==> config.mk <==
export PLATFORM = asap7
export DESIGN_NAME = parity_frame_tx
export DESIGN_NICKNAME = d
export VERILOG_FILES = /design/src/rtl/parity_pkg.sv /design/src/rtl/parity_calc.sv /design/src/rtl/parity_frame_tx.sv
export SDC_FILE = /design/constraint.sdc
export NUM_CORES = 1
export LEC_CHECK = 0
export BUFFER_PORTS_ARGS = -buffer_cell BUFx3_ASAP7_75t_R
export CORE_MARGIN = 1.2
export CORE_UTILIZATION = 60
export CORNER = BC
export DETAILED_ROUTE_END_ITERATION = 8
export PLACE_DENSITY = 0.86
export SYNTH_ARGS = -nofsm -noshare
export SYNTH_HDL_FRONTEND = slang
export SYNTH_HIERARCHICAL = 1
export SYNTH_MINIMUM_KEEP_SIZE = 0
export SYNTH_SLANG_ARGS = --single-unit
==> constraint.sdc <==
# times in ps, capacitances in fF
create_clock -name clk -period 390 [get_ports clk]
set_input_delay 0 -clock clk [delete_from_list [all_inputs] [get_ports clk]]
set_output_delay 0 -clock clk [all_outputs]
set_load 2 [all_outputs]
==> src/rtl/parity_pkg.sv <==
// parity_pkg: shared types and helpers for the parity serial transmitter.
//   state_e    : frame controller states (IDLE, START, DATA, PARITY, STOP)
//   PAR_EVEN / PAR_ODD : cfg_par_odd encodings
//   parity_of  : parity bit for a word (zero-extended to PAR_MAX_W bits)
package parity_pkg;

  typedef enum logic [2:0] {
    IDLE,
    START,
    DATA,
    PARITY,
    STOP
  } state_e;

  localparam logic PAR_EVEN = 1'b0;
  localparam logic PAR_ODD  = 1'b1;

  // Widest word parity_of can take; narrower words are zero-extended,
  // which leaves the reduction XOR unchanged.
  localparam int unsigned PAR_MAX_W = 64;

  // Bit that makes the ones count over word+parity even (odd=0) or odd (odd=1).
  function automatic logic parity_of(input logic [PAR_MAX_W-1:0] word,
                                     input logic                 odd);
    return (^word) ^ odd;
  endfunction

endpackage

==> src/rtl/parity_calc.sv <==
// parity_calc: combinational parity generator.
//   data_i    [DATA_W] : word to protect
//   odd_i     [1]      : 1 = odd parity, 0 = even parity
//   par_bit_o [1]      : parity bit for data_i under the selected mode
module parity_calc
  import parity_pkg::*;
#(
  parameter int unsigned DATA_W = 8
) (
  input  logic [DATA_W-1:0] data_i,
  input  logic              odd_i,
  output logic              par_bit_o
);

  always_comb begin
    par_bit_o = parity_of(PAR_MAX_W'(data_i), odd_i);
  end

endmodule

==> src/rtl/parity_frame_tx.sv <==
// parity_frame_tx: accepts a word over valid/ready and transmits it as a
// line-idle-high serial frame: start bit, data LSB-first, optional parity
// bit, STOP_BITS stop bits. Each bit is held for CLKS_PER_BIT clocks.
//   clk, rst     : system clock (rising edge), synchronous active-high reset
//   cfg_par_en   : insert parity bit (sampled at handshake)
//   cfg_par_odd  : odd parity when 1, even when 0 (sampled at handshake)
//   in_data      : word to transmit
//   in_valid     : producer has a word
//   in_ready     : controller idle and able to accept (combinational)
//   tx_out       : registered serial line, idle high
//   busy         : frame in progress
//   par_bit      : parity bit latched for the current/last frame
//   frame_done   : one-cycle pulse on the final cycle of the last stop bit
module parity_frame_tx
  import parity_pkg::*;
#(
  parameter int unsigned DATA_W       = 8,
  parameter int unsigned CLKS_PER_BIT = 4,
  parameter int unsigned STOP_BITS    = 1
) (
  input  logic              clk,
  input  logic              rst,
  input  logic              cfg_par_en,
  input  logic              cfg_par_odd,
  input  logic [DATA_W-1:0] in_data,
  input  logic              in_valid,
  output logic              in_ready,
  output logic              tx_out,
  output logic              busy,
  output logic              par_bit,
  output logic              frame_done
);

  localparam int unsigned TICK_W = (CLKS_PER_BIT > 1) ? $clog2(CLKS_PER_BIT) : 1;
  localparam int unsigned CNT_MAX = (DATA_W > STOP_BITS) ? DATA_W : STOP_BITS;
  localparam int unsigned CNT_W  = $clog2(CNT_MAX + 1);

  localparam logic [TICK_W-1:0] TICK_LAST = TICK_W'(CLKS_PER_BIT - 1);
  localparam logic [CNT_W-1:0]  DATA_LAST = CNT_W'(DATA_W - 1);
  localparam logic [CNT_W-1:0]  STOP_LAST = CNT_W'(STOP_BITS - 1);

  state_e              state_q, state_d;
  logic [TICK_W-1:0]   tick_q, tick_d;
  logic [CNT_W-1:0]    cnt_q, cnt_d;
  logic [DATA_W-1:0]   shreg_q, shreg_d;
  logic                par_en_q, par_en_d;
  logic                par_bit_q, par_bit_d;
  logic                tx_q, tx_d;
  logic                busy_q, busy_d;
  logic                done_q, done_d;
  logic                calc_par;
  logic                last_tick;
  logic                xfer;

  parity_calc #(
    .DATA_W (DATA_W)
  ) u_parity_calc (
    .data_i    (in_data),
    .odd_i     (cfg_par_odd),
    .par_bit_o (calc_par)
  );

  assign in_ready  = (state_q == IDLE) && !rst;
  assign xfer      = in_valid && in_ready;
  // With CLKS_PER_BIT=1 TICK_LAST is 0, so every state ends each cycle.
  assign last_tick = (tick_q == TICK_LAST);

  always_comb begin
    state_d   = state_q;
    tick_d    = tick_q;
    cnt_d     = cnt_q;
    shreg_d   = shreg_q;
    par_en_d  = par_en_q;
    par_bit_d = par_bit_q;
    tx_d      = 1'b1;
    busy_d    = 1'b0;
    done_d    = 1'b0;

    case (state_q)
      IDLE: begin
        if (xfer) begin
          state_d   = START;
          tick_d    = '0;
          cnt_d     = '0;
          shreg_d   = in_data;
          par_en_d  = cfg_par_en;
          par_bit_d = calc_par;
        end
      end
      START: begin
        if (last_tick) begin
          state_d = DATA;
          tick_d  = '0;
          cnt_d   = '0;
        end else begin
          tick_d = tick_q + 1'b1;
        end
      end
      DATA: begin
        if (last_tick) begin
          tick_d  = '0;
          shreg_d = shreg_q >> 1;
          if (cnt_q == DATA_LAST) begin
            state_d = par_en_q ? PARITY : STOP;
            cnt_d   = '0;
          end else begin
            cnt_d = cnt_q + 1'b1;
          end
        end else begin
          tick_d = tick_q + 1'b1;
        end
      end
      PARITY: begin
        if (last_tick) begin
          state_d = STOP;
          tick_d  = '0;
          cnt_d   = '0;
        end else begin
          tick_d = tick_q + 1'b1;
        end
      end
      STOP: begin
        if (last_tick) begin
          tick_d = '0;
          if (cnt_q == STOP_LAST) begin
            state_d = IDLE;
            cnt_d   = '0;
          end else begin
            cnt_d = cnt_q + 1'b1;
          end
        end else begin
          tick_d = tick_q + 1'b1;
        end
      end
      default: begin
        state_d = IDLE;
        tick_d  = '0;
        cnt_d   = '0;
      end
    endcase

    // Outputs are computed from the next state so that they can be
    // registered without lagging the state by a cycle.
    case (state_d)
      START:   tx_d = 1'b0;
      DATA:    tx_d = shreg_d[0];
      PARITY:  tx_d = par_bit_d;
      default: tx_d = 1'b1;
    endcase

    busy_d = (state_d != IDLE);
    done_d = (state_d == STOP) && (tick_d == TICK_LAST) && (cnt_d == STOP_LAST);
  end

  always_ff @(posedge clk) begin
    if (rst) begin
      state_q   <= IDLE;
      tick_q    <= '0;
      cnt_q     <= '0;
      shreg_q   <= '0;
      par_en_q  <= 1'b0;
      par_bit_q <= 1'b0;
      tx_q      <= 1'b1;
      busy_q    <= 1'b0;
      done_q    <= 1'b0;
    end else begin
      state_q   <= state_d;
      tick_q    <= tick_d;
      cnt_q     <= cnt_d;
      shreg_q   <= shreg_d;
      par_en_q  <= par_en_d;
      par_bit_q <= par_bit_d;
      tx_q      <= tx_d;
      busy_q    <= busy_d;
      done_q    <= done_d;
    end
  end

  assign tx_out     = tx_q;
  assign busy       = busy_q;
  assign par_bit    = par_bit_q;
  assign frame_done = done_q;

endmodule

==> metrics.md, run 1 <==
| Metric | Value |
|---|---|
| Status | `finished with violations` |
| Failing checks | `negative hold slack` |
| DIE AREA | `71.4 um^2` |
| Worst R2R Setup Slack | `153 ps` |
| WP data arrival | `264 ps` |
| Peak supply drop | `1960 uV` |
| CTS tree | `done` |
| Peak Freq | `4.21 GHz` |
| Post-Route Utilization | `0.727` |
| Worst Path Max Fanout | `13` |
| CP peak stage delay | `67 ps` |
| P_sw | `0.0000473 W` |
| WP buf/inv | `0` |
| CTS max path bufs | `2` |
| Placed insts | `224` |
| Pint | `0.000123 W` |
| Max-cap viol count | `0` |
| Synth Warn # | `33` |
| Final GP Congestion | `0.505` |
| Area Growth Syn to Fin | `12.6%` |
| Synth Register Bits | `22` |
| M3 WL | `200 um` |
| Die width | `8.45 um` |
| Nets | `214` |
| Root buf cell | `BUFx2` |
| Final period util | `0.608` |
| Critical path depth | `5` |
| Hold_buf cts | `14` |
| Remaining Overflow, GRT | `0` |
| Clock latency on the worst-skew pair | `35 ps` |
| Core Footprint | `34.0 um^2` |
| Cts repair resizes | `0` |
| Final number of hold-violating endpoints | `1` |
| Num Clock Sinks | `22` |
| Worst path slowest cell | `DFFHQNx1` |
| Post-synth cell types | `34` |
| Post CTS Setup Buffer Count | `0` |
| Clock skew | `2.92 ps` |
| Final wirelength | `402 um` |
| Via count | `1,678` |
| DRC viols | `0` |
| Post-synth net total | `190` |
| Critical path origin | `state_q[1]` |
| Drt pass-1 iters | `2` |
| Antenna diodes | `0` |
| Clock share of power | `0.208` |
| Sequential area share after synthesis | `0.292` |
| Via-per-instance ratio | `6.96` |
| Clock-pin slew on the worst setup and hold paths | `27 ps` |
| CTS HTree Levels | `1` |
| Worst path cell trace | `NAND2x1 -> OR4x1 -> AND5x1 -> OA22x2 -> AND5x2` |
| Comb pwr share | `0.253` |
| Rows | `21` |
| Number of port buffers | `17` |
| Highest metal used | `M5` |
| Mapped Area | `22.0 um^2` |
| Starting Density | `0.646` |
| Final count of negative-setup-slack endpoints | `0` |
| Syn Area/Cell | `0.124 um^2` |
| WL/cell | `1.67 um` |
| Total GRT Usage | `0.0730` |
| Routed Antenna Nets | `0` |
| Total CTS buffers | `3` |
| Die height | `8.45 um` |
| Hold slack final | `-0.0798 ps` |
| Post-Layout Cell Count | `241` |
| Top delay family on crit path | `simple AND/OR/NAND/NOR gates` |
| Final setup TNS | `0 ps` |
| M4 wire length | `36 um` |
| Leakage power | `15.8 nW` |
| Setup crit end kind | `register` |
| Largest net degree at the start of global routing | `21` |
| Critical Path RT | `417 ps` |
| Worst r2r src | `state_q[1]` |
| WS Path Type | `register to register` |
| Crit path launch type | `register` |
| Power per cell area | `6910 nW/um^2` |
| Net Sw Frac | `0.277` |
| Max transition margin | `0.695` |
| Hold Crit Class | `input pin to register` |
| Layout cell share with drive strength beyond 1 | `0.372` |
| I/O Pins | `18` |
| Vias in the first global route | `1,593` |
| Max-slew violation count | `0` |
| Reg power frac | `0.539` |
| Tmin final | `237 ps` |
| Worst Setup EP | `frame_done` |
| WL M2 | `153 um` |
| R2r endpoint | `frame_done` |
| RSZ-0062 raised after global routing | `no` |
| Reg2Reg Depth | `5` |
| Iteration-0 DRC count of the detailed router | `25` |
| Worst slew pin tran | `97.5 ps` |
| Dpl hpwl | `298 um` |
| Post-synthesis instance total | `177` |
| First-pass GRT wire length | `674 um` |
[cell usage in the layout (no fill, tap or decap), drive strengths merged]
cell | Yosys | layout
OA211 | 5 | 5
OAI21 | 1 | 1
XOR2 | 3 | 3
OR3 | 6 | 6
NAND2 | 10 | 10
INV | 24 | 24
OA22 | 1 | 1
AOI22 | 1 | 1
AOI211 | 1 | 1
AND4 | 5 | 5
AND5 | 5 | 5
AND3 | 17 | 17
DFFHQN | 22 | 22
AOI21 | 5 | 5
AO221 | 2 | 2
OA21 | 11 | 11
BUF | 12 | 34
AND2 | 8 | 8
OA31 | 1 | 1
OR4 | 6 | 6
OR2 | 3 | 3
AO32 | 9 | 9
OAI22 | 1 | 1
NOR2 | 7 | 7
AO211 | 2 | 2
AO21 | 3 | 3
XNOR2 | 6 | 6
[cells by family (layout without fill, tap and decap cells)]
| kind of cell | after synthesis | after routing | synth area share |
|---|---|---|---|
| compound gates | 43 | 43 | 0.242 |
| simple gates | 67 | 67 | 0.296 |
| xor+xnor | 9 | 9 | 0.0677 |
| flops | 22 | 22 | 0.292 |
| buf+inv | 36 | 58 | 0.102 |
[tightest hold or removal path: cells and delay by family]
| kind | cells | cell delay, ps |
|---|---|---|
| buffers and inverters | 1 | 15 |
| AO/OA/AOI/OAI | 2 | 33 |
[flip-flops by register name (all words and copies together), names as in the netlist]
register / cells
shreg_q: 8
cnt_q: 4
state_q: 3
tick_q: 2
busy: 1
frame_done: 1
par_bit: 1
par_en_q: 1
tx_out: 1
[power groups by stage]
stage | logic [W] | clock network (W) | registers (W)
after global routing | 0.0000450 | 0.0000376 | 0.0000923
after floorplan | 0.0000352 | 0 | 0.0000940
after CTS | 0.0000430 | 0.0000361 | 0.0000920
after global placement | 0.0000393 | 0 | 0.0000953
final | 0.0000432 | 0.0000354 | 0.0000920
after detailed placement | 0.0000397 | 0 | 0.0000954
[per-stage QoR]
step	total power (W)	hold slack, ps	worst slack (ps)	instance area, um^2
after detailed placement	0.000135	14.1	156	23.5
after floorplan	0.000129	4.98	191	22.0
after global placement	0.000135	14.0	160	23.5
after global routing	0.000175	0.276	149	24.7
after CTS	0.000171	0.0703	157	24.7
final	0.000171	-0.0798	153	24.7
[worst min-delay path by stage]
stage / from / endpoint / depth (start not counted) / slack, ps
2_1_floorplan: in_data[7] / shreg_q[7] / 2 / 5
3_3_place_gp: rst / shreg_q[7] / 2 / 14
3_5_place_dp: rst / shreg_q[7] / 2 / 14
4_1_cts: in_valid / shreg_q[6] / 3 / 0.07
5_1_grt: in_valid / shreg_q[6] / 3 / 0.3
6_report: in_valid / shreg_q[6] / 3 / -0.08
[Yosys cell counts]
cell type / count / area, um^2
INVx1: 24 / 1.05
DFFHQNx1: 22 / 6.42
AND3x1: 17 / 1.49
OA21x2: 11 / 1.12
NAND2x1: 10 / 0.875
AO32x1: 9 / 1.05
AND2x2: 7 / 0.612
BUFx2: 6 / 0.437
NOR2x1: 6 / 0.525
OR4x1: 6 / 0.612
AND4x1: 5 / 0.510
AOI21x1: 5 / 0.583
OA211x2: 5 / 0.583
OR3x1: 5 / 0.437
AND5x1: 4 / 0.467
BUFx6f: 4 / 0.583
AO21x1: 3 / 0.262
OR2x2: 3 / 0.262
XNOR2x1: 3 / 0.525
XNOR2x2: 3 / 0.481
XOR2x2: 3 / 0.481
AO211x2: 2 / 0.467
AO221x1: 2 / 0.292
BUFx3: 2 / 0.175
AND2x4: 1 / 0.146
AND5x2: 1 / 0.292
AOI211x1: 1 / 0.175
AOI22x1: 1 / 0.146
NOR2x2: 1 / 0.146
OA22x2: 1 / 0.146
OA31x2: 1 / 0.219
OAI21x1: 1 / 0.117
OAI22x1: 1 / 0.146
OR3x4: 1 / 0.131
[final cells by class]
| cell class | count | area (um^2) |
|---|---|---|
| repair buffers | 31 | 2.51 |
| well taps | 42 | 1.22 |
| inverters | 24 | 1.05 |
| flip-flops and latches | 22 | 6.42 |
| fillers | 173 | 9.27 |
| clock buffers | 3 | 0.219 |
| multi-input cells | 119 | 13.3 |
[per-layer routing]
layer  vias up  global-route usage
M1         673                   -
M2         886               0.161
M3         103               0.154
M4          16              0.0149
M5           0              0.0236
M6           0                   0
M7           -                   0
(Power assumes the default switching activity.)
==> inputs of run 2 (changes only) <==
--- a/config.mk
+++ b/config.mk
@@ -7,10 +7,10 @@
 export LEC_CHECK = 0
 export BUFFER_PORTS_ARGS = -buffer_cell BUFx3_ASAP7_75t_R
 export CORE_MARGIN = 1.2
-export CORE_UTILIZATION = 60
+export CORE_UTILIZATION = 59
 export CORNER = BC
 export DETAILED_ROUTE_END_ITERATION = 8
-export PLACE_DENSITY = 0.86
+export PLACE_DENSITY = 0.85
 export SYNTH_ARGS = -nofsm -noshare
 export SYNTH_HDL_FRONTEND = slang
 export SYNTH_HIERARCHICAL = 1
==> constraint.sdc (replaced) <==
# times in ps, capacitances in fF
create_clock -name clk -period 240 [get_ports clk]
set_input_delay 0 -clock clk [delete_from_list [all_inputs] [get_ports clk]]
set_output_delay 0 -clock clk [all_outputs]
set_load 2 [all_outputs]
==> run 2 against run 1 <==
Wire length grew 6.2%. Final area rose by 4.4%. Global-route usage rose by 0.14 points. First-iteration DRC count rose by 130%. Register-to-register slack got worse by 120 ps. Clock skew is 0.41 ps higher. Via count grew 3.6%. The run now ends clean. Largest cell class unchanged. Worst setup slack worse by 120 ps. Non-clock buffer count grew 11. Power rose by 72%.
==> metrics.md, run 2 (synthesized netlist as in run 1, its figures left out) <==
| Metric | Value |
|---|---|
| Status | `completed` |
| Peak supply drop | `3200 uV` |
| Placement Cell Area | `24.1 um^2` |
| Crit path launch type | `register` |
| WP data arrival | `238 ps` |
| Cts repair resizes | `0` |
| Final period util | `0.866` |
| Rows | `22` |
| Layout cell share with drive strength beyond 1 | `0.408` |
| CTS tree | `done` |
| Largest net degree at the start of global routing | `13` |
| Worst slew pin tran | `58.2 ps` |
| Area Growth Syn to Fin | `17.5%` |
| Clock skew | `3.32 ps` |
| Comb pwr share | `0.250` |
| Tmin final | `208 ps` |
| Iteration-0 DRC count of the detailed router | `57` |
| Total CTS buffers | `3` |
| Pre-CTS WS | `32.3 ps` |
| Final GP Congestion | `0.483` |
| Number of port buffers | `17` |
| Max-cap viol count | `0` |
| I/O Pins | `18` |
| WL M2 | `158 um` |
| First-pass GRT wire length | `686 um` |
| Leakage power | `16.9 nW` |
| Top flop regs | `shreg_q x8, cnt_q x4, state_q x3` |
| M3 WL | `214 um` |
| Starting Density | `0.611` |
| Max FFs per register | `8` |
| Num Clock Sinks | `22` |
| Vias in the first global route | `1,638` |
| Final Instance Area | `25.8 um^2` |
| DIE AREA | `72.3 um^2` |
| Drt pass-1 iters | `3` |
| Via-per-instance ratio | `6.82` |
| Routed Antenna Nets | `0` |
| WS Path Type | `register to register` |
| Worst Path Max Fanout | `7` |
| Reg power frac | `0.508` |
| Worst r2r src | `tick_q[0]` |
| Final count of negative-setup-slack endpoints | `0` |
| Hold Crit Class | `input pin to register` |
| Final setup TNS | `0 ps` |
| Critical path origin | `tick_q[0]` |
| Power per cell area | `11,400 nW/um^2` |
| Max transition margin | `0.818` |
| Clock share of power | `0.242` |
| Die height | `8.50 um` |
| Peak Freq | `4.81 GHz` |
| CTS HTree Levels | `1` |
| Dpl hpwl | `319 um` |
| RSZ-0062 raised after global routing | `no` |
| Total GRT Usage | `0.0743` |
| Max-slew violation count | `0` |
| Fillcell total | `168` |
| Setup crit end kind | `register` |
| Top reg by flops | `shreg_q` |
| CTS max path bufs | `2` |
| DRC viols | `0` |
| Core Footprint | `35.9 um^2` |
| Reg2Reg Depth | `5` |
| Final wirelength | `427 um` |
| M4 wire length | `42 um` |
| Via count | `1,738` |
| Worst R2R Setup Slack | `32 ps` |
| P_sw | `0.0000814 W` |
| Hold Path Depth | `4` |
| Root buf cell | `BUFx2` |
| Remaining Overflow, GRT | `0` |
| Pint | `0.000213 W` |
| Post CTS Setup Buffer Count | `0` |
| Net Sw Frac | `0.276` |
| Antenna diodes | `0` |
| Critical Path RT | `270 ps` |
| Clock-pin slew on the worst setup and hold paths | `30 ps` |
| Hold_buf cts | `17` |
| Nets | `225` |
| Final number of hold-violating endpoints | `0` |
| R2r endpoint | `frame_done` |
| Worst setup margin | `32.2 ps` |
| Die width | `8.50 um` |
| Worst Setup EP | `frame_done` |
| Most frequent cells in the layout | `24 x INVx1, 24 x BUFx3, 22 x DFFHQNx1` |
| WL/cell | `1.67 um` |
| Clock latency on the worst-skew pair | `36 ps` |
## run 2: power by group through the flow
stage	clock network [W]	registers, W	logic [W]
2_1_floorplan	0	0.000153	0.0000572
3_3_place_gp	0	0.000155	0.0000657
3_5_place_dp	0	0.000155	0.0000665
4_1_cts	0.0000715	0.000150	0.0000731
5_1_grt	0.0000751	0.000150	0.0000764
6_report	0.0000711	0.000150	0.0000736
## run 2: worst min path at each step
stage | startpoint | endpoint | slack (ps)
finish | rst | shreg_q[7] | 3
global route | rst | shreg_q[7] | 3
CTS | in_valid | shreg_q[1] | 0.06
detailed placement | rst | shreg_q[7] | 15
global placement | rst | shreg_q[7] | 14
floorplan | in_data[7] | shreg_q[7] | 5
## run 2: cell type report
cell class | count | area, um^2 | area share
Clock buffer | 4 | 0.335 | 0.0130
Inverter | 24 | 1.05 | 0.0407
Multi-Input combinational cell | 119 | 13.3 | 0.516
Sequential cell | 22 | 6.42 | 0.249
Tap cell | 44 | 1.28 | 0.0497
Timing Repair Buffer | 42 | 3.41 | 0.132
## run 2: per-layer routing
layer  part of all wire  track usage  up-vias
M5                0.026       0.0192        0
M1                    -            -      696
M4                0.098       0.0160       13
M6                    0            0        0
M2                 0.37        0.162      910
M7                    0            0        -
M3                 0.50        0.160      119
## run 2: per-stage QoR
step	utilization	instances	power, W	hold WS [ps]
after floorplan	-	177	0.000210	4.98
after global placement	0.672	233	0.000220	14.4
after detailed placement	0.672	233	0.000222	14.6
after CTS	0.716	254	0.000294	0.0636
after global routing	0.718	255	0.000302	2.77
final	0.718	255	0.000294	2.66
## run 2: critical path: stages (launching register included)
cell	delay [ps]
DFFHQNx1	62
OR4x1	37
OA211x2	25
OR4x1	32
AOI21x1	15
AND5x2	30
==> inputs of run 3 (changes only) <==
==> constraint.sdc (replaced) <==
# times in ps, capacitances in fF
create_clock -name clk -period 234 [get_ports clk]
set_input_delay 0 -clock clk [delete_from_list [all_inputs] [get_ports clk]]
set_output_delay 0 -clock clk [all_outputs]
set_load 2 [all_outputs]
==> run 3 against run 2 <==
Non-clock buffer count shrank 3. Maximum frequency grew 0.68%. First-iteration DRC count grew 16%. Wire length shrank 0.23%. Count of clock-buffer cells in the layout is the same. Flip-flop and latch count is the same. Clock skew shrank 0.58 ps. Largest cell class unchanged.
==> metrics.md, run 3 (synthesized netlist as in run 1, its figures left out) <==
| Metric | Value |
|---|---|
| Peak supply drop | `3730 uV` |
| Crit path launch type | `register` |
| Max-slew violation count | `0` |
| Hold Crit Class | `input pin to register` |
| Worst path cell trace | `OR4x1 -> OA211x2 -> OR4x1 -> AOI21x1 -> AND5x2` |
| Layout cell share with drive strength beyond 1 | `0.399` |
| Nets | `222` |
| Top flop regs | `shreg_q x8, cnt_q x4, state_q x3` |
| Drt pass-1 iters | `3` |
| Clock latency on the worst-skew pair | `36 ps` |
| CP peak stage delay | `61 ps` |
| Fillcell total | `161` |
| Largest net degree at the start of global routing | `13` |
| Root buf cell | `BUFx2` |
| Max FFs per register | `8` |
| Total CTS buffers | `3` |
| Final Instance Area | `25.6 um^2` |
| Cts repair resizes | `0` |
| Antenna diodes | `0` |
| Clock skew | `2.74 ps` |
| Vias in the first global route | `1,646` |
| Most Frequent Cell on Critical Path | `OR4x1` |
| DIE AREA | `72.3 um^2` |
| Storage cell area | `6.42 um^2` |
| RSZ-0062 raised after global routing | `no` |
| I/O Pins | `18` |
| Hold_buf cts | `15` |
| Setup crit end kind | `register` |
| CTS max path bufs | `2` |
| Total GRT Usage | `0.0761` |
| Leakage power | `16.8 nW` |
| Area Growth Syn to Fin | `16.5%` |
| Clock-pin slew on the worst setup and hold paths | `27 ps` |
| Dpl hpwl | `317 um` |
| Core Footprint | `35.9 um^2` |
| Final period util | `0.882` |
| WS Path Type | `register to register` |
| Final wirelength | `426 um` |
| WL M2 | `145 um` |
| Worst path slowest cell | `DFFHQNx1` |
| Placement Cell Area | `24.1 um^2` |
| First-pass GRT wire length | `697 um` |
| Rows | `22` |
| WP data arrival | `236 ps` |
| Routed Antenna Nets | `0` |
| Peak Freq | `4.84 GHz` |
| Die width | `8.50 um` |
| Via-per-instance ratio | `7.10` |
| Remaining Overflow, GRT | `0` |
| Starting Density | `0.611` |
| Num Clock Sinks | `22` |
| Final number of hold-violating endpoints | `0` |
| Worst slew pin tran | `58.8 ps` |
| Pre-CTS WS | `26.8 ps` |
| Status | `completed` |
| Top reg by flops | `shreg_q` |
| Post CTS Setup Buffer Count | `0` |
| DRC viols | `0` |
| Iteration-0 DRC count of the detailed router | `66` |
| Tmin final | `206 ps` |
| Power Total | `0.000300 W` |
| Max transition margin | `0.816` |
| CTS HTree Levels | `1` |
| Max-cap viol count | `0` |
| WL/cell | `1.69 um` |
| Worst setup margin | `27.6 ps` |
| M4 wire length | `58 um` |
| Critical Path RT | `264 ps` |
| Final count of negative-setup-slack endpoints | `0` |
| Die height | `8.50 um` |
| Most frequent cells in the layout | `24 x INVx1, 24 x BUFx3, 22 x DFFHQNx1` |
| Via count | `1,788` |
| CTS tree | `done` |
| Final GP Congestion | `0.483` |
| M3 WL | `209 um` |
| Power per cell area | `11,700 nW/um^2` |
| Hold slack final | `2.20 ps` |
| Area of the multi-input gates | `13.3 um^2` |
| Final setup TNS | `0 ps` |
| Number of port buffers | `17` |
| Worst Path Max Fanout | `7` |
[run 3: changes by cell type in the layout (fill, tap and decap cells not counted)]
cell and change:
BUFx2 -3
[run 3: worst paths after layout]
check	slack, ps	start	endpoint	depth (start not counted)
worst min-delay path	2	rst	tick_q[0]	4
worst max register to register	28	tick_q[0]	frame_done	5
worst max-delay path	28	tick_q[0]	frame_done	5
worst min register to register	56	shreg_q[4]	shreg_q[4]	3
[run 3: cell type report]
cell class                 instances  share of cell area
timing repair buffer              39               0.125
inverter                          24              0.0410
tap                               44              0.0502
clock buffer                       4              0.0131
multi-input combinational        119               0.520
sequential                        22               0.251
[run 3: where the power goes]
part	internal, W	total, W	leakage (nW)	switching (W)
sequential	0.000148	0.000153	3.57	0.00000500
combinational	0.0000414	0.0000745	13.0	0.0000331
clock	0.0000278	0.0000723	0.217	0.0000446
total	0.000218	0.000300	16.8	0.0000827
[run 3: routing by layer]
metal	vias up	part of all wire	track usage
M1	689	-	-
M2	926	0.34	0.170
M3	159	0.49	0.156
M4	14	0.14	0.0189
M5	0	0.028	0.0229
M6	0	0	0
M7	-	0	0
[run 3: per-stage QoR]
step / instances / util
6_report: 252 / 0.712
5_1_grt: 252 / 0.712
4_1_cts: 252 / 0.712
3_5_place_dp: 233 / 0.672
3_3_place_gp: 233 / 0.672
2_1_floorplan: 177 / -
[run 3: worst max-delay path: cells and delay by family, from the launching register on]
kind	cells	cell delay (ps)
flip-flops	1	61
AO/OA/AOI/OAI	2	40
AND/OR/NAND/NOR	3	99
